## config.mk

```make
export PLATFORM = asap7
export DESIGN_NAME = mul_approx_trunc_pipe
export DESIGN_NICKNAME = d
export VERILOG_FILES = /design/src/rtl/mul_approx_pkg.sv /design/src/rtl/mul_trunc_core.sv /design/src/rtl/mul_approx_trunc_pipe.sv
export SDC_FILE = /design/constraint.sdc
export NUM_CORES = 1
export LEC_CHECK = 0
export ABC_AREA = 1
export BUFFER_PORTS_ARGS = -buffer_cell BUFx2_ASAP7_75t_R
export CORE_MARGIN = 1.5
export CORE_UTILIZATION = 60
export CORNER = BC
export CTS_CLUSTER_SIZE = 24
export DETAILED_ROUTE_END_ITERATION = 8
export GPL_ROUTABILITY_DRIVEN = 1
export PLACE_DENSITY_LB_ADDON = 0.2
export SYNTH_ARGS = -nofsm -noshare
export SYNTH_HDL_FRONTEND = slang
export SYNTH_SLANG_ARGS = --single-unit
```

## constraint.sdc

```tcl
# times in ps, capacitances in fF
create_clock -name clk -period 745 [get_ports clk]
set_input_delay 0 -clock clk [delete_from_list [all_inputs] [get_ports clk]]
set_output_delay 0 -clock clk [all_outputs]
set_load 10 [all_outputs]
```

## src/rtl/mul_approx_pkg.sv

```systemverilog
// Shared constants for the approximate truncated multiplier: mode encoding
// and default geometry.
package mul_approx_pkg;

    localparam logic MODE_EXACT  = 1'b0;
    localparam logic MODE_APPROX = 1'b1;

    localparam int DEFAULT_WIDTH  = 16;
    localparam int DEFAULT_CUT    = 24;
    localparam int DEFAULT_STAGES = 2;

endpackage

```

## src/rtl/mul_trunc_core.sv

```systemverilog
// Combinational partial-product multiplier. In approx mode every partial-product
// bit landing in a column below CUT is removed before reduction, so no carry is
// ever generated from those columns.
module mul_trunc_core
    import mul_approx_pkg::*;
#(
    parameter int WIDTH = DEFAULT_WIDTH,
    parameter int CUT   = DEFAULT_CUT
) (
    input  logic [WIDTH-1:0]   a,
    input  logic [WIDTH-1:0]   b,
    input  logic               mode,
    output logic [2*WIDTH-1:0] product
);

    localparam int PW = 2 * WIDTH;
    localparam logic [PW-1:0] KEEP_MASK = {PW{1'b1}} << CUT;

    logic [PW-1:0] col_mask;
    logic [PW-1:0] row [WIDTH];

    assign col_mask = (mode == MODE_APPROX) ? KEEP_MASK : {PW{1'b1}};

    // Row i holds A[i]&B[j] at column i+j; masking the shifted row drops
    // exactly the partial-product bits whose column is below CUT.
    generate
        for (genvar gi = 0; gi < WIDTH; gi++) begin : g_row
            assign row[gi] = ({{WIDTH{1'b0}}, b & {WIDTH{a[gi]}}} << gi) & col_mask;
        end
    endgenerate

    always_comb begin
        product = '0;
        for (int i = 0; i < WIDTH; i++) begin
            product = product + row[i];
        end
    end

endmodule

```

## src/rtl/mul_approx_trunc_pipe.sv

```systemverilog
// Valid/ready pipeline of STAGES registers around mul_trunc_core. The whole
// pipeline advances together and freezes while the output is held by downstream.
module mul_approx_trunc_pipe
    import mul_approx_pkg::*;
#(
    parameter int WIDTH  = DEFAULT_WIDTH,
    parameter int CUT    = DEFAULT_CUT,
    parameter int STAGES = DEFAULT_STAGES
) (
    input  logic               clk,
    input  logic               rst_n,
    input  logic               in_valid,
    output logic               in_ready,
    input  logic [WIDTH-1:0]   A,
    input  logic [WIDTH-1:0]   B,
    input  logic               mode,
    output logic               out_valid,
    input  logic               out_ready,
    output logic [2*WIDTH-1:0] O
);

    localparam int PW = 2 * WIDTH;

    logic              advance;
    logic [PW-1:0]     core_product;
    logic [STAGES-1:0] stage_valid_reg;
    logic [STAGES-1:0] stage_valid_next;
    logic [PW-1:0]     stage_data_reg  [STAGES];
    logic [PW-1:0]     stage_data_next [STAGES];

    // Mode is consumed by the core at acceptance, so it travels baked into the data.
    mul_trunc_core #(
        .WIDTH (WIDTH),
        .CUT   (CUT)
    ) u_core (
        .a       (A),
        .b       (B),
        .mode    (mode),
        .product (core_product)
    );

    assign advance  = out_ready | ~out_valid;
    assign in_ready = advance;

    generate
        for (genvar gi = 0; gi < STAGES; gi++) begin : g_stage
            if (gi == 0) begin : g_head
                assign stage_valid_next[gi] = in_valid;
                assign stage_data_next[gi]  = core_product;
            end else begin : g_body
                assign stage_valid_next[gi] = stage_valid_reg[gi-1];
                assign stage_data_next[gi]  = stage_data_reg[gi-1];
            end
        end
    endgenerate

    always_ff @(posedge clk or negedge rst_n) begin
        if (!rst_n) begin
            stage_valid_reg <= '0;
            for (int s = 0; s < STAGES; s++) begin
                stage_data_reg[s] <= '0;
            end
        end else if (advance) begin
            stage_valid_reg <= stage_valid_next;
            for (int s = 0; s < STAGES; s++) begin
                stage_data_reg[s] <= stage_data_next[s];
            end
        end
    end

    assign out_valid = stage_valid_reg[STAGES-1];
    assign O         = stage_data_reg[STAGES-1];

endmodule

```

==> key figures, run 1 <==
Run status
  – Status: finished with violations
  – Failing checks: hold timing

Clocking
  – Clk pin slew, worst setup/hold paths: 16 ps
  – CTS buffer count: 9
  – PostCTS Resize Cnt: 0
  – Hold_buf cts: 5
  – Clk sink count: 66
  – Root Buffer: BUFx4
  – Post-CTS repair timing setup buffer count: 0
  – Clock Tree Buf Depth: 2
  – CTS tree: built
  – H-tree lvl count: 3
  – Worst skew pair latency: 46 ps

GRT
  – Pin count of the biggest net entering global routing: 67
  – GRT overflow: 0
  – Vias in the first global route: 11200
  – First-pass GRT wire length: 5.39 mm
  – All-Layer GR Usage: 0.103

Yosys
  – Top-count cell post-synth: INVx1
  – Synth Instances: 1489
  – Synth Cell Area: 171 um2
  – Yosys top cell area share: 0.168
  – Syn avg cell area: 0.115 um2
  – Ys Warns: 1
  – Synth unique cells: 35
  – Top FF cell, synth: DFFASRHQNx1
  – Post-synthesis sequential area ratio: 0.147
  – Ranking of synthesized cells by area: FAx1, XOR2x2, DFFASRHQNx1
  – Seq cells post-synth: 66
  – Async SR Flop Fraction: 1.00
  – Commonest cells in the synthesized netlist: INVx1, AND3x1, XOR2x2, FAx1, NOR2x1
  – Synth area leader: FAx1

Timing
  – Actual slew at the worst max-slew pin: 236 ps
  – Worst clock skew: 2.57 ps
  – Fin. Hold Viols: 9
  – Hold_ws: -2.96 ps
  – Max-Slew Margin vs Limit: 0.264
  – Setup_tns: 0 ps
  – Period utilization: 0.862
  – Fmax: 1.56 GHz
  – RSZ-0062 raised after global routing: no
  – # setup viols final: 0
  – Minimum clock period: 642 ps
  – Pins Over Slew Limit: 0

Routing
  – WL final: 3.28 mm
  – Wire length on M2: 1.19 mm
  – Routed via count: 12000
  – Top Metal Used: M5
  – Drt drc: 0
  – Total iterations of the first detailed-routing run: 4
  – Iter 0 DRT Violations: 411
  – Vias per cell: 7.12
  – Routed wl M4: 419 um
  – Final antenna-violating net count: 0
  – DR WL/cell: 1.94 um
  – Routed wl M3: 1.60 mm

Worst setup path
  – CP arrival: 673 ps
  – Crit end category: register
  – Worst setup SP type: input port
  – CP max FO: 62
  – Critical Path Start: mode
  – CP Class: in -> reg
  – Reg2reg start: stage_valid_reg[1]
  – WP data required: 775 ps

Power and ir drop
  – Sw Ratio: 0.470
  – Sequential Power Share: 0.130
  – Worst vdd ir: 4.26 mV
  – Static Leak: 121 nW
  – Internal power: 1.03 mW
  – Comb pwr share: 0.805
  – Clock power frac: 0.065
  – PwrDens: 10800 mW/mm2
  – Net Switching: 0.911 mW

Place
  – Dpl hpwl: 2.66 mm
  – Port-buffer cells: 70
  – GPL Wtd Cong: 0.615
  – DP Cell Count: 1670
  – Dpl cell area: 176 um2

Finish
  – Final Instance Area: 179 um2
  – Post-Layout Cell Count: 1691
  – Nets: 1739
  – Share of cells above drive strength 1: 0.258
  – Area delta synth->final: 5.01%
  – Antenna cells: 0

Floorplan
  – Ports: 71
  – Rows: 62
  – Core Region: 282 um2
  – Area of the die: 394 um2
  – DIE HEIGHT: 19.9 um
  – Die width: 19.9 um
  – Starting Density: 0.605

Hold path
  – Min-delay worst type: in -> async

Flow run
  – Max-cap violations: 0
==> stage by stage <==
step	hold slack [ps]	setup WS (ps)	util	power (mW)
3_3_place_gp	15.7	85.1	0.625	1.81
5_1_grt	1.25	93.0	0.635	2.02
2_1_floorplan	-16.9	113	-	1.69
3_5_place_dp	15.5	75.7	0.625	1.82
4_1_cts	0.986	122	0.635	1.95
6_report	-2.96	103	0.635	1.94
==> routing by layer <==
layer	up-vias	GRT usage
M1	4414	-
M2	6749	0.255
M3	830	0.208
M4	55	0.0206
M5	0	0.0160
M6	0	0
M7	-	0
==> power by group through the flow <==
stage | combinational, mW | sequential [mW] | clock (mW)
CTS | 1.57 | 0.252 | 0.128
detailed placement | 1.57 | 0.255 | 0
global route | 1.63 | 0.255 | 0.132
floorplan | 1.44 | 0.252 | 0
finish | 1.56 | 0.252 | 0.127
global placement | 1.55 | 0.254 | 0
==> logic make-up (layout without fill, tap and decap cells) <==
family,after synthesis,count (layout),share of synthesized area
and+or+nand+nor,475,475,0.250
other,1,66,0.000256
adders and majority gates,147,147,0.173
AOI/OAI and AO/OA,199,199,0.123
xor gates and xnor gates,199,199,0.187
DFF,66,66,0.147
buffers and inverters,402,415,0.119
==> worst paths after layout <==
kind                                       end  slack, ps  cells after the start
max                        stage_data_next[28]        103                     25
min                                      O[31]         -3                      2
max reg2reg                stage_data_next[29]        461                      5
min reg2reg                 stage_valid_reg[1]         39                      1
max in group asynchronous  stage_data_next[21]        688                      2
min in group clk            stage_data_next[0]          3                      3
==> placed cells by master, fill, tap and decap left out, types with 3 or more instances in the layout <==
cell type / count
INVx1: 316
AND3x1: 208
XOR2x2: 174
FAx1: 140
NOR2x1: 115
AO21x1: 81
BUFx2: 75
AND2x2: 72
DFFASRHQNx1: 66
TIEHIx1: 66
NAND2x1: 55
AO32x1: 51
AOI21x1: 23
XNOR2x2: 22
OAI21x1: 16
OA21x2: 14
BUFx4: 9
MAJx2: 7
OR2x2: 5
NAND3x1: 5
OAI22x1: 5
BUFx12: 5
BUFx3: 5
AOI22x1: 3
NOR2x2: 3
OR3x1: 3
OR4x1: 3
OA211x2: 3
XOR2x1: 3
==> area by class of cell <==
class                      count  area, um2
multi-input combinational   1020        125
fill                        1604        103
clock buffer                  15       2.26
clock inverter                 1     0.0875
tap                          124       3.62
sequential                    66       25.0
inverter                     318       14.0
timing repair buffer          81       6.05
tie                           66       2.89
==> critical path, cell delays in order <==
cell and delay [ps]:
BUFx2 25, INVx6 26, AND3x1 35, XOR2x2 28, XOR2x2 26, FAx1 32, INVx1 16, FAx1 32
INVx1 14, FAx1 77, FAx1 83, NAND3x2 15, OAI21x1 14, INVx1 12, FAx1 25, NAND2x1 14
NAND2x1 14, AND3x1 24, OAI21x1 14, OR4x1 28, NAND2x1 20, AOI21x1 12, OA21x2 19, XOR2x2 19
AOI21x1 8
Note: power is estimated with default switching activity, not from simulation.
==> run 2: changes to the inputs <==
--- a/config.mk
+++ b/config.mk
@@ -7,8 +7,8 @@
 export LEC_CHECK = 0
 export ABC_AREA = 1
 export BUFFER_PORTS_ARGS = -buffer_cell BUFx2_ASAP7_75t_R
-export CORE_MARGIN = 1.5
-export CORE_UTILIZATION = 60
+export CORE_MARGIN = 1.2
+export CORE_UTILIZATION = 57
 export CORNER = BC
 export CTS_CLUSTER_SIZE = 24
 export DETAILED_ROUTE_END_ITERATION = 8
==> constraint.sdc (replaced) <==
# times in ps, capacitances in fF
create_clock -name clk -period 540 [get_ports clk]
set_input_delay 0 -clock clk [delete_from_list [all_inputs] [get_ports clk]]
set_output_delay 0 -clock clk [all_outputs]
set_load 10 [all_outputs]
==> key figures, run 2 (synthesis results as in run 1) <==
Place
  – GPL Wtd Cong: 0.623 (+1.4%)
  – Dpl hpwl: 2.92 mm (+9.7%)
  – Port-buffer cells: 70 (unchanged)
  – DP Cell Count: 1877 (+12%)

Worst setup path
  – Delay-heaviest family, CP: adder cells
  – Reg2reg start: stage_valid_reg[1]
  – R2r setup slk: 245 ps (-216 ps)
  – Crit end category: register
  – Critical Path Start: mode
  – WP data required: 570 ps (-205 ps)
  – CP max FO: 28 (-55%)
  – CP arrival: 556 ps (-116 ps)
  – Crit-path slowest cell: FAx1
  – CP max stage delay: 41 ps (-43 ps)
  – Worst setup SP type: input port
  – CP bufs+invs: 9 (+4)
  – CP Class: in -> reg

Timing
  – Pins Over Slew Limit: 0 (unchanged)
  – # setup viols final: 0 (unchanged)
  – Minimum clock period: 527 ps
  – Fmax: 1.90 GHz
  – Fin. Hold Viols: 0 (-9)
  – Max-Slew Margin vs Limit: 0.255 (-0.00892)
  – Worst clock skew: 2.78 ps (+0.204 ps)
  – Period utilization: 0.975
  – Hold_ws: 3.06 ps (+6.02 ps)
  – Setup_tns: 0 ps (unchanged)
  – Actual slew at the worst max-slew pin: 238 ps (+2.85 ps)

Flow run
  – Max-cap violations: 0 (unchanged)

Routing
  – Routed via count: 12800 (+6.4%)
  – Final antenna-violating net count: 0 (unchanged)
  – Vias per cell: 6.72 (-5.7%)
  – Iter 0 DRT Violations: 376 (-8.5%)
  – DR WL/cell: 1.76 um (-9.0%)
  – WL final: 3.37 mm (+2.7%)
  – Total iterations of the first detailed-routing run: 4 (unchanged)
  – Drt drc: 0 (unchanged)

Power and ir drop
  – Worst vdd ir: 7.13 mV (+67%)
  – Sw Ratio: 0.429 (-0.0410)
  – Comb pwr share: 0.840 (+0.035)
  – Sequential Power Share: 0.111 (-0.019)
  – Internal power: 1.79 mW (+74%)
  – Static Leak: 139 nW (+15%)
  – PwrDens: 15700 mW/mm2 (+45%)
  – Net Switching: 1.34 mW (+47%)
  – Clock power frac: 0.049 (-0.016)

Floorplan
  – DIE HEIGHT: 19.7 um (-0.82%)
  – Area of the die: 388 um2 (-1.6%)
  – Ports: 71 (unchanged)
  – Die width: 19.7 um (-0.82%)
  – Rows: 63 (+1.6%)
  – Starting Density: 0.582 (-0.0227)
  – Core Region: 293 um2 (+3.9%)

GRT
  – All-Layer GR Usage: 0.107 (+0.00376)
  – Pin count of the biggest net entering global routing: 67 (unchanged)
  – First-pass GRT wire length: 5.56 mm (+3.3%)
  – Vias in the first global route: 11900 (+6.3%)
  – GRT overflow: 0 (unchanged)

Clocking
  – CTS tree: built
  – Worst skew pair latency: 46 ps (about the same)
  – Clk sink count: 66 (unchanged)
  – CTS buffer count: 9 (unchanged)
  – H-tree lvl count: 3 (unchanged)
  – Clk pin slew, worst setup/hold paths: 15 ps (about the same)
  – Clock Tree Buf Depth: 2 (unchanged)
  – Root Buffer: BUFx4

Run status
  – Status: completed

Finish
  – Antenna cells: 0 (unchanged)
  – Area delta synth->final: 17.0%
  – Post-Layout Cell Count: 1909 (+13%)
  – Share of cells above drive strength 1: 0.351 (+0.0927)
  – Most common cell after layout, fill and taps aside: INVx1
  – Highest-count cells in the layout ignoring fill and taps: INVx1, AND3x1, BUFx3
  – Nets: 1956 (+12%)

Hold path
  – Min-delay worst type: in -> async
-- run 2: cell types whose count changed in the layout (fill, tap and decap cells not counted), sizes merged --
cell	change
BUF	+215
INV	+1
-- run 2: worst paths after layout --
kind                                            end  depth (start not counted)
worst max-delay path            stage_data_next[28]                         27
worst min register to register   stage_valid_reg[1]                          1
worst max register to register  stage_data_next[31]                          5
min in group clk                 stage_valid_reg[0]                          5
max in group asynchronous                     O[10]                          3
worst min-delay path                          O[27]                          3
-- run 2: routing by layer --
layer  routed length (um)  vias up  global-route usage  share of wire
M7                      0        -                   0              0
M6                      0        0                   0              0
M2                   1230     7130               0.262           0.36
M4                    390       52              0.0213           0.12
M1                      -     4851                   -              -
M5                     56        2              0.0142          0.017
M3                   1690      786               0.219           0.50
-- run 2: cell type report --
class / instances / area, um2
clock buffers: 15 / 2.00
fillers: 1602 / 93.5
inverters: 318 / 14.0
multi-input cells: 1020 / 126
flip-flops and latches: 66 / 25.0
well taps: 126 / 3.67
tie cells: 66 / 2.89
repair buffers: 296 / 26.1
repair inverters: 2 / 0.175
-- run 2: worst reg2reg max path, delay by kind of cell, from the launching register on --
kind | cells | stage delay [ps]
DFF | 1 | 49
and+or+nand+nor | 2 | 98
buffers and inverters | 1 | 98
AOI/OAI and AO/OA | 2 | 37
-- run 2: power groups by stage --
| stage | clock network (mW) | registers, mW | logic [mW] |
|---|---|---|---|
| global route | 0.161 | 0.352 | 2.75 |
| global placement | 0 | 0.351 | 2.58 |
| CTS | 0.155 | 0.348 | 2.61 |
| detailed placement | 0 | 0.352 | 2.61 |
| floorplan | 0 | 0.347 | 2.00 |
| finish | 0.154 | 0.347 | 2.63 |
-- run 2: repair_timing --
item,CTS,global route
setup endpoints to repair,0,9
resized for setup,0,5
endpoints found under the hold margin,20,3
setup buffers,0,8
hold buffers,6,1
-- run 2: metrics by stage --
step	area, um2	util	worst slack (ps)	total power [mW]
floorplan	175	-	-62.0	2.34
global placement	196	0.668	-35.4	2.93
detailed placement	196	0.668	-39.2	2.96
CTS	198	0.677	10.9	3.11
global route	199	0.681	-2.34	3.26
finish	199	0.681	13.4	3.13
